$ cat src/rtl/instr_fetch.sv
// Instruction fetch stage: owns the fetch PC, issues word requests to a variable-latency
// instruction memory and buffers in-order responses as {pc, instr} pairs for decode.
module instr_fetch #(
  parameter int unsigned                AddressWidth = 32,
  parameter int unsigned                DataWidth    = 32,
  parameter logic [AddressWidth-1:0]    ResetPc      = 32'hBFC0_0000,
  parameter int unsigned                FifoDepth    = 2
) (
  input  logic                    clk_i,
  input  logic                    rst_ni,
  input  logic                    pc_src_i,
  input  logic [AddressWidth-1:0] branch_pc_i,
  input  logic [AddressWidth-1:0] imm_op_i,
  output logic                    imem_req_valid_o,
  input  logic                    imem_req_ready_i,
  output logic [AddressWidth-1:0] imem_req_addr_o,
  input  logic                    imem_resp_valid_i,
  input  logic [DataWidth-1:0]    imem_resp_data_i,
  output logic                    instr_valid_o,
  input  logic                    instr_ready_i,
  output logic [DataWidth-1:0]    instr_o,
  output logic [AddressWidth-1:0] pc_o
);

  localparam int unsigned CntW = $clog2(FifoDepth + 1);
  localparam int unsigned PtrW = $clog2(FifoDepth);

  typedef logic [CntW-1:0] cnt_t;
  typedef logic [PtrW-1:0] ptr_t;

  logic [AddressWidth-1:0] fpc_q, fpc_d;
  logic [AddressWidth-1:0] rpc_q, rpc_d;
  cnt_t                    outstanding_q, outstanding_d;
  cnt_t                    drop_q, drop_d;
  cnt_t                    count_q, count_d;
  ptr_t                    rd_ptr_q, rd_ptr_d;
  ptr_t                    wr_ptr_q, wr_ptr_d;
  logic [AddressWidth-1:0] pc_mem_q    [FifoDepth];
  logic [DataWidth-1:0]    instr_mem_q [FifoDepth];

  logic                    pop;
  logic                    push;
  logic                    accept;
  logic                    has_credit;
  logic [CntW:0]           used;
  logic [CntW:0]           limit;
  logic [AddressWidth-1:0] target;

  assign pop    = (count_q != '0) && instr_ready_i;
  assign accept = imem_req_valid_o && imem_req_ready_i;
  // A response is kept only when no redirect is happening and no stale responses remain.
  assign push   = imem_resp_valid_i && !pc_src_i && (drop_q == '0);
  assign target = (branch_pc_i + imm_op_i) & ~AddressWidth'(3);

  // Credit counts both buffered and in-flight words; a same-cycle pop frees one slot.
  assign used       = {1'b0, outstanding_q} + {1'b0, count_q};
  assign limit      = (CntW + 1)'(FifoDepth) + {{CntW{1'b0}}, pop};
  assign has_credit = used < limit;

  assign imem_req_valid_o = rst_ni && !pc_src_i && has_credit;
  assign imem_req_addr_o  = fpc_q;
  assign instr_valid_o    = count_q != '0;
  assign instr_o          = instr_mem_q[rd_ptr_q];
  assign pc_o             = pc_mem_q[rd_ptr_q];

  always_comb begin
    fpc_d         = fpc_q;
    rpc_d         = rpc_q;
    outstanding_d = outstanding_q;
    drop_d        = drop_q;
    count_d       = count_q;
    rd_ptr_d      = rd_ptr_q;
    wr_ptr_d      = wr_ptr_q;

    if (accept) begin
      fpc_d         = fpc_q + AddressWidth'(4);
      outstanding_d = outstanding_d + cnt_t'(1);
    end
    if (imem_resp_valid_i) begin
      outstanding_d = outstanding_d - cnt_t'(1);
    end

    if (pc_src_i) begin
      fpc_d    = target;
      rpc_d    = target;
      count_d  = '0;
      rd_ptr_d = rd_ptr_q + ptr_t'(pop);
      wr_ptr_d = rd_ptr_d;
      // Everything still in flight is stale, except a word arriving now which is dropped here.
      drop_d   = outstanding_q - cnt_t'(imem_resp_valid_i);
    end else begin
      if (imem_resp_valid_i) begin
        if (drop_q != '0) begin
          drop_d = drop_q - cnt_t'(1);
        end else begin
          rpc_d = rpc_q + AddressWidth'(4);
        end
      end
      if (push) begin
        wr_ptr_d = wr_ptr_q + ptr_t'(1);
      end
      if (pop) begin
        rd_ptr_d = rd_ptr_q + ptr_t'(1);
      end
      count_d = count_q + cnt_t'(push) - cnt_t'(pop);
    end
  end

  always_ff @(posedge clk_i or negedge rst_ni) begin
    if (!rst_ni) begin
      fpc_q         <= ResetPc;
      rpc_q         <= ResetPc;
      outstanding_q <= '0;
      drop_q        <= '0;
      count_q       <= '0;
      rd_ptr_q      <= '0;
      wr_ptr_q      <= '0;
      for (int unsigned i = 0; i < FifoDepth; i++) begin
        pc_mem_q[i]    <= ResetPc;
        instr_mem_q[i] <= '0;
      end
    end else begin
      fpc_q         <= fpc_d;
      rpc_q         <= rpc_d;
      outstanding_q <= outstanding_d;
      drop_q        <= drop_d;
      count_q       <= count_d;
      rd_ptr_q      <= rd_ptr_d;
      wr_ptr_q      <= wr_ptr_d;
      if (push) begin
        pc_mem_q[wr_ptr_q]    <= rpc_q;
        instr_mem_q[wr_ptr_q] <= imem_resp_data_i;
      end
    end
  end

  assert property (@(posedge clk_i) disable iff (!rst_ni)
                   push |-> ((count_q != cnt_t'(FifoDepth)) || pop));
  assert property (@(posedge clk_i) disable iff (!rst_ni)
                   imem_resp_valid_i |-> (outstanding_q != '0));

endmodule

$ cat config.mk
export PLATFORM = asap7
export DESIGN_NAME = instr_fetch
export DESIGN_NICKNAME = d
export VERILOG_FILES = /design/src/rtl/instr_fetch.sv
export SDC_FILE = /design/constraint.sdc
export NUM_CORES = 1
export LEC_CHECK = 0
export BUFFER_PORTS_ARGS = -buffer_cell BUFx2_ASAP7_75t_R
export CAP_MARGIN = 0
export CORE_UTILIZATION = 35
export CORNER = BC
export DETAILED_ROUTE_END_ITERATION = 8
export PLACE_DENSITY = 0.65
export REMOVE_ABC_BUFFERS = 1
export SLEW_MARGIN = 20
export SYNTH_ARGS = -nofsm -noshare
export SYNTH_HDL_FRONTEND = slang
export SYNTH_SLANG_ARGS = --single-unit
$ cat constraint.sdc
# times in ps, capacitances in fF
create_clock -name clk_i -period 340 [get_ports clk_i]
set_clock_uncertainty 5 [all_clocks]
set_input_delay 68 -clock clk_i [delete_from_list [all_inputs] [get_ports clk_i]]
set_output_delay 68 -clock clk_i [all_outputs]
set_load 1 [all_outputs]
# Yosys cells after proc, flatten, opt, wreduce, memory -nomap -nowiden
# Index checks and enable logic that the tools add are counted.
dict set report word_totals {
  word_cells 75
  output_inout_bits 98
  in_bits 102
  regBits 200
}
dict set report classes {
  n_eq_ne 1
  n_lt_le_gt_ge 4
  n_addsub 14
  n_mux 25
  n_reduce_logical 18
  n_bitwise 2
}
# operator n
set ops {}
lappend ops {{two-way mux 32 bit} 12}
lappend ops {{bitwise mux 64 bit} 2}
lappend ops {{adder 32 x 3 -> 32 bit (second input constant)} 2}
lappend ops {{adder 32 bit} 1}
lappend ops {{demux 32 bit (select 1 bit)} 1}
lappend ops {{nonzero test 2 bit} 7}
lappend ops {{two-way mux 2 bit} 6}
lappend ops {{logical AND 1 bit} 7}
lappend ops {{>= comparator 2 bit (second input constant)} 2}
lappend ops {{two-way mux 1 bit} 4}
lappend ops {{inverter 1 -> 2 bit} 2}
lappend ops {{AND reduction 2 bit} 2}
lappend ops {{subtractor 2 x 1 -> 2 bit} 2}
lappend ops {{subtractor 2 x 1 -> 2 bit (second input constant)} 2}
lappend ops {{adder 2 x 1 -> 3 bit (first input constant)} 1}
lappend ops {{adder 2 x 2 -> 3 bit} 1}
lappend ops {{< comparator 3 bit} 1}
lappend ops {{adder 1 bit (second input constant)} 2}
lappend ops {{adder 2 x 1 -> 2 bit} 1}
lappend ops {{adder 2 x 1 -> 2 bit (second input constant)} 1}
lappend ops {{zero test 2 bit} 1}
lappend ops {{< comparator 2 x 1 -> 1 bit (second input constant)} 1}
lappend ops {{inequality test 2 bit (second input constant)} 1}
lappend ops {{adder 1 bit} 1}
lappend ops {{zero test 1 bit} 1}

# Logic depth before layout (Yosys ltp)
# Gate-level depths: netlist of the first run.
dict set report depth {
  word_depth 9
  mapped_depth 10
  ltp_nobuf 8
}

# Worst setup path after synthesis of the first run
# Ideal clock, no wire load.
dict set report synth_timing {
  kind {reg2reg}
  start {reg rpc_q[4]}
  end {reg rpc_q[31]}
  setup_time_ps 15.3
  n_path_buf 0
  arrival_ps 298.1
  t_required_ps 319.7
  period_less_slack_ps 318.3
  path_slack_ps 21.7
  stages_incl_launch_ff 9
  path_cell_list {DFFASRHQNx1 -> OR5x2 -> OR3x2 -> OR3x2 -> OR5x1 -> OR3x1 -> OR5x1 -> OA211x2 -> OAI21x1}
}
dict set report synth_via {
  elab_chain_cells 4
}
# element line
set synth_rtl {}
lappend synth_rtl {{from (decl)} 32} ;# logic [AddressWidth-1:0] rpc_q, rpc_d;
lappend synth_rtl {{from (signal assigned)} 112} ;# rpc_q <= ResetPc;
lappend synth_rtl {{from (signal assigned)} 124} ;# rpc_q <= rpc_d;
lappend synth_rtl {{adder 32 x 3 -> 32 bit} 96} ;# rpc_d = rpc_q + AddressWidth'(4);
lappend synth_rtl {{two-way mux 32 bit} 93} ;# if (drop_q != '0) begin
lappend synth_rtl {{two-way mux 32 bit} 92} ;# if (imem_resp_valid_i) begin
lappend synth_rtl {{two-way mux 32 bit} 83} ;# if (pc_src_i) begin
# No other way between the ends. The select of a mux whose other input is x is not followed.
# A chain may end at the register's enable or synchronous reset.

# Worst setup path after layout of the first run
dict set report layout_timing {
  start {reg rpc_q[6]}
  end {reg rpc_q[31]}
}
# Same word-level chain as after synthesis.

==> results of run 1 <==
==> cells by family after synthesis <==
logic type	Yosys count	share of synthesized area (%)
and+or+nand+nor	470	22.6
AOI/OAI and AO/OA	447	25.6
buffers and inverters	197	5.87
DFF	192	38.6
xor gates and xnor gates	70	5.95
adders and majority gates	20	1.39
other	2	0.0463
==> layer usage <==
| metal | routed length (µm) | up-vias |
|---|---|---|
| M7 | 0 | - |
| M5 | 116 | 0 |
| M3 | 2130 | 766 |
| M1 | - | 5340 |
| M4 | 387 | 110 |
| M6 | 0 | 0 |
| M2 | 1670 | 7911 |
==> worst max-delay path: stages, from the launching register on <==
cell and delay [ps]:
DFFASRHQNx1 49, OR5x2 49, OR3x2 35, OR3x2 34, OR5x1 41, OR3x1 30
OR5x1 34, OA211x2 28, OAI21x1 6
==> state kept, by name, summed over array words and instances, names as in the netlist <==
| signal | count |
|---|---|
| count_q | 2 |
| rpc_q | 30 |
| pc_mem_q | 60 |
| wr_ptr_q | 1 |
| drop_q | 2 |
| outstanding_q | 2 |
| instr_mem_q | 64 |
| rd_ptr_q | 1 |
| imem_req_addr_o | 30 |
==> cells in the final DEF, fill, tap and decap left out, drive strengths merged, types with 25 or more instances in the layout <==
cell,count
NOR2,55
XOR2,47
OA21,131
TIEHI,192
AND3,46
OAI21,35
OR2,27
DFFASRHQN,192
AND2,96
AO21,163
INV,123
OR4,25
OR3,54
AOI21,33
NAND2,133
BUF,254
==> worst min-delay path by stage <==
stage                       from           end  slack [ps]  cells after the start
floorplan           pc_mem_q[56]  pc_mem_q[56]          33                      1
global placement    pc_mem_q[56]  pc_mem_q[56]          35                      1
detailed placement  pc_mem_q[54]  pc_mem_q[54]          35                      1
CTS                       rst_ni  pc_mem_q[62]           5                      1
global route              rst_ni  pc_mem_q[62]           7                      1
finish                    rst_ni  pc_mem_q[62]           9                      1
==> per-stage QoR <==
| step | hold WS, ps | instances |
|---|---|---|
| detailed placement | 34.8 | 1913 |
| finish | 8.96 | 1945 |
| global placement | 34.5 | 1913 |
| CTS | 5.21 | 1945 |
| floorplan | 33.5 | 1510 |
| global route | 7.14 | 1945 |
==> layout make-up <==
| cell class | instances | area [µm²] | share of cell area, % |
|---|---|---|---|
| tie cells | 196 | 8.57 | 3.86 |
| repair buffers | 233 | 18.0 | 8.12 |
| multi-input cells | 1007 | 105 | 47.2 |
| clock buffers | 21 | 6.07 | 2.73 |
| inverters | 115 | 5.04 | 2.27 |
| clock inverters | 11 | 1.76 | 0.794 |
| well taps | 170 | 4.96 | 2.23 |
| flip-flops and latches | 192 | 72.8 | 32.8 |
==> power by group through the flow <==
stage / combinational [mW] / clock, mW / sequential, mW
detailed placement: 1.98 / 0 / 1.60
global route: 2.08 / 0.956 / 1.60
global placement: 1.97 / 0 / 1.59
floorplan: 1.39 / 0 / 1.66
finish: 1.97 / 0.919 / 1.58
CTS: 1.99 / 0.931 / 1.58
==> impl_metrics.toml, run 1 <==
[synth]
ys_seq_area_share_pct = 38.6
avgSynthCellArea_um2 = 0.135
yosysWarnings = 1
yosys-top-cells-count = "192 x DFFASRHQNx1, 163 x AO21x1, 133 x NAND2x1, 131 x OA21x2, 115 x INVx1"
synthesis.area_um2 = 189
yosysMostFrequentCell = "DFFASRHQNx1"
synth_top_area_share_pct = 38.6
synth_cell_type_count = 42
synthFlopType = "DFFASRHQNx1"
synth_top_area_cell = "DFFASRHQNx1"
synthTopCellsByArea = "DFFASRHQNx1 39%, AO21x1 7.6%, OA21x2 7.1%, NAND2x1 6.2%, AND2x2 4.4%"
async_reset_ff_share_pct = 100
synth-seq-cells = 192
synth_cells = 1398

[power_and_ir_drop]
swShare_pct = 34.9
switchingPower_mw = 1.56
power_frac_seq_pct = 35.4
p_clk_share_pct = 20.5
vdd_drop_max_v = 0.00622
power.density_mw_per_mm2 = 20100
power_frac_comb_pct = 44.1
power_mw = 4.47
p_leak_nw = 119
p_int_mw = 2.91

[floorplanning]
top_level_ports = 200
die_w_um = 25.2
design.die.area_um2 = 636
start_util_pct = 35.5
rows = 85
die_y_um = 25.2
core_area_um2 = 532

[status]
status = "finished, violations left"
violations = "slew limit"

[worst_setup_path]
worst-r2r-setup-slack_ps = 9
cp-startpoint = "rpc_q[6]"
endpoint = "rpc_q[31]"
setup.worst_path.start_class = "flop"
r2r-end = "rpc_q[31]"
r2r_cells = 8
arrival_ps = 370
critPathRequiredTime_ps = 380
r2r_start = "rpc_q[6]"
crit_type = "flop to flop"
critical_path.max_fanout = 6
crit_path_end_kind = "flop"

[drt]
antenna_left = 0
first_pass_iters = 4
initialDrtViolationCount = 286
routed_wl_um = 4300
vias = 14127
drcViolationCount = 0
post_drt_wl_per_cell_um = 2.21
vias_per_cell = 7.26

[global_routing]
grt_overflow = 0
grt_pass1_vias = 12879
use_m3_pct = 16.4
grt_pass1_wl_um = 6640
busiest_layer = "M2"
use_m4_pct = 2.22
grt_max_degree = 123
grt_use_m2_pct = 18.5
grt_usage_pct = 8.03

[timing]
layout_setup_ws_ps = 9.27
period_share_pct = 97.3
tns_ps = 0
rsz0062_at_grt = "no"
maxSlewHeadroom_pct = -24.7
finalSetupViolCount = 0
fmax_mhz = 3020
tightestPinTransition_ps = 399
finalWorstPathRequiredPeriod_ps = 331
timing.final.hold_violations = 0
slew_viol_final = 50

[finish]
nets = 1864
antenna_cells = 0
fillers = 2641
final_cell_area_um2 = 222
synthToLayoutAreaGrowth_pct = 17.7
drive_gt1_share_pct = 37.0
final_core_util_pct = 41.8

[min_path]
hold_class = "primary input to asynchronous set/reset pin"

[cts]
clock_sink_count = 192
clk_pin_slew_ps = 13
cts_tree = "built"
cts_setup_buffers = 0
cts-htree-levels = 4
cts_buffers = 17
cts.hold.buffers_added = 0
clkLatencyLatePin_ps = 64
root_buffer = "BUFx8"
cts_resized = 0
clk_path_buf_depth = 2

[placement]
dp_slack_ps = 15.4
dpl_cell_area_um2 = 214
io_buffers = 195
place_congestion = 0.552
dp.final_hpwl_um = 3240

[flow_run]
drv_cap = 0
(Power assumes the default switching activity.)
==> inputs of run 2 (changes only) <==
--- a/config.mk
+++ b/config.mk
@@ -11,7 +11,6 @@
 export CORNER = BC
 export DETAILED_ROUTE_END_ITERATION = 8
 export PLACE_DENSITY = 0.65
-export REMOVE_ABC_BUFFERS = 1
 export SLEW_MARGIN = 20
 export SYNTH_ARGS = -nofsm -noshare
 export SYNTH_HDL_FRONTEND = slang
==> run 2 against run 1 <==
  * The flow finishes with violations (setup timing)
  * Core utilization decreased by 0.14 points
  * Sequential power about the same
  * Cell area down 0.34%
  * Via count shrank 0.22%
  * Critical path type is now flop to output port
==> impl_metrics.toml, run 2 (synthesized netlist as in run 1, its figures left out) <==
[worst_setup_path]
crit_path_end_kind = "output port"
setup.worst_path.start_class = "flop"
arrival_ps = 271
critical_path.max_fanout = 85
critPathRequiredTime_ps = 267
r2r_cells = 8
crit_type = "flop to output port"

[cts]
cts.hold.buffers_added = 0
clk_path_buf_depth = 2
cts_buffers = 17
cts_setup_buffers = 0
root_buffer = "BUFx8"
cts-htree-levels = 4
clk_pin_slew_ps = 12
cts_tree = "built"
cts_resized = 0
clkLatencyLatePin_ps = 63
clock_sink_count = 192

[power_and_ir_drop]
vdd_drop_max_v = 0.00631
power.density_mw_per_mm2 = 20100
p_leak_nw = 118

[drt]
vias = 14096
wl_m3_um = 2050
vias_per_cell = 7.27
post_drt_wl_per_cell_um = 2.22
antenna_left = 0
routed_wl_um = 4320
dr_wl_m4_um = 438
initialDrtViolationCount = 350
first_pass_iters = 4
wl_m2_um = 1740
drcViolationCount = 0

[finish]
synthToLayoutAreaGrowth_pct = 17.3
final_common_cell = "BUFx2"
antenna_cells = 0
largest_register_ff_count = 64
drive_gt1_share_pct = 36.8
top_regs = "instr_mem_q: 64 flops, pc_mem_q: 60 flops"
regMostFlops = "instr_mem_q"
layout_common_cells = "196 x BUFx2, 192 x DFFASRHQNx1, 192 x TIEHIx1"
nets = 1860

[flow_run]
drv_cap = 0

[min_path]
hold_depth = 2
hold_class = "primary input to flop"

[timing]
maxSlewHeadroom_pct = 26.2
finalSetupViolCount = 9
hold-worst-slack_ps = 16.0
finalWorstPathRequiredPeriod_ps = 344
layout_setup_ws_ps = -3.56
tns_ps = -18.7
period_share_pct = 101
timing.final.hold_violations = 0
fmax_mhz = 2910
rsz0062_at_grt = "no"
slew_viol_final = 0
tightestPinTransition_ps = 236

[global_routing]
grt_overflow = 0
grt_usage_pct = 8.10
grt_max_degree = 98
grt_pass1_vias = 12762
grt_pass1_wl_um = 6690

[floorplanning]
design.die.area_um2 = 636
core_area_um2 = 532
die_y_um = 25.2
die_w_um = 25.2
start_util_pct = 35.5
top_level_ports = 200
rows = 85

[status]
violations = "setup timing"
status = "finished, violations left"

[placement]
place_congestion = 0.576
dp_slack_ps = 15.8
io_buffers = 195
dp.final_hpwl_um = 3250
==> run 2: cell type report <==
type,count,area [µm²]
clock buffer,21,5.86
clock inverter,10,1.33
fill,2631,310
inverter,115,5.04
multi-input combinational,1007,105
sequential,192,72.8
tap,170,4.96
tie,196,8.57
timing repair buffer,229,17.9
==> run 2: through the flow <==
stage / utilization [%] / std cells / cell area (µm²) / power (mW)
3_5_place_dp: 40.3 / 1909 / 214 / 3.59
6_report: 41.6 / 1940 / 221 / 4.45
4_1_cts: 41.6 / 1940 / 221 / 4.47
3_3_place_gp: 40.3 / 1909 / 214 / 3.57
2_1_floorplan: - / 1592 / 197 / 3.06
5_1_grt: 41.6 / 1940 / 221 / 4.61
==> run 2: power by group <==
part           switching [mW]  total (mW)  internal (mW)
sequential              0.263        1.58           1.31
combinational           0.917        1.99           1.08
clock                   0.367       0.875          0.509
==> run 2: routing by layer <==
layer,track usage [%],share of wire [%],vias up
M7,0,0,-
M6,0,0,0
M5,1.68,2.1,0
M4,2.61,10,106
M3,15.4,47,775
M2,20.0,40,7884
M1,-,-,5331
==> run 2: final timing paths <==
check,startpoint,to,slack (ps)
setup / recovery,rd_ptr_q,instr_o[16],-4
hold / removal,imem_resp_data_i[15],instr_mem_q[47],16
setup reg to reg,rpc_q[6],rpc_q[31],9
hold reg to reg,pc_mem_q[45],pc_mem_q[45],35
max in group asynchronous,rst_ni,imem_req_addr_o[23],139
min in group asynchronous,rst_ni,pc_mem_q[21],35
==> run 2: worst max-delay path, stage by stage (launching register included) <==
cell and delay (ps):
DFFASRHQNx1 51, BUFx24 27, NAND2x1 35, OA21x2 20, BUFx2 14
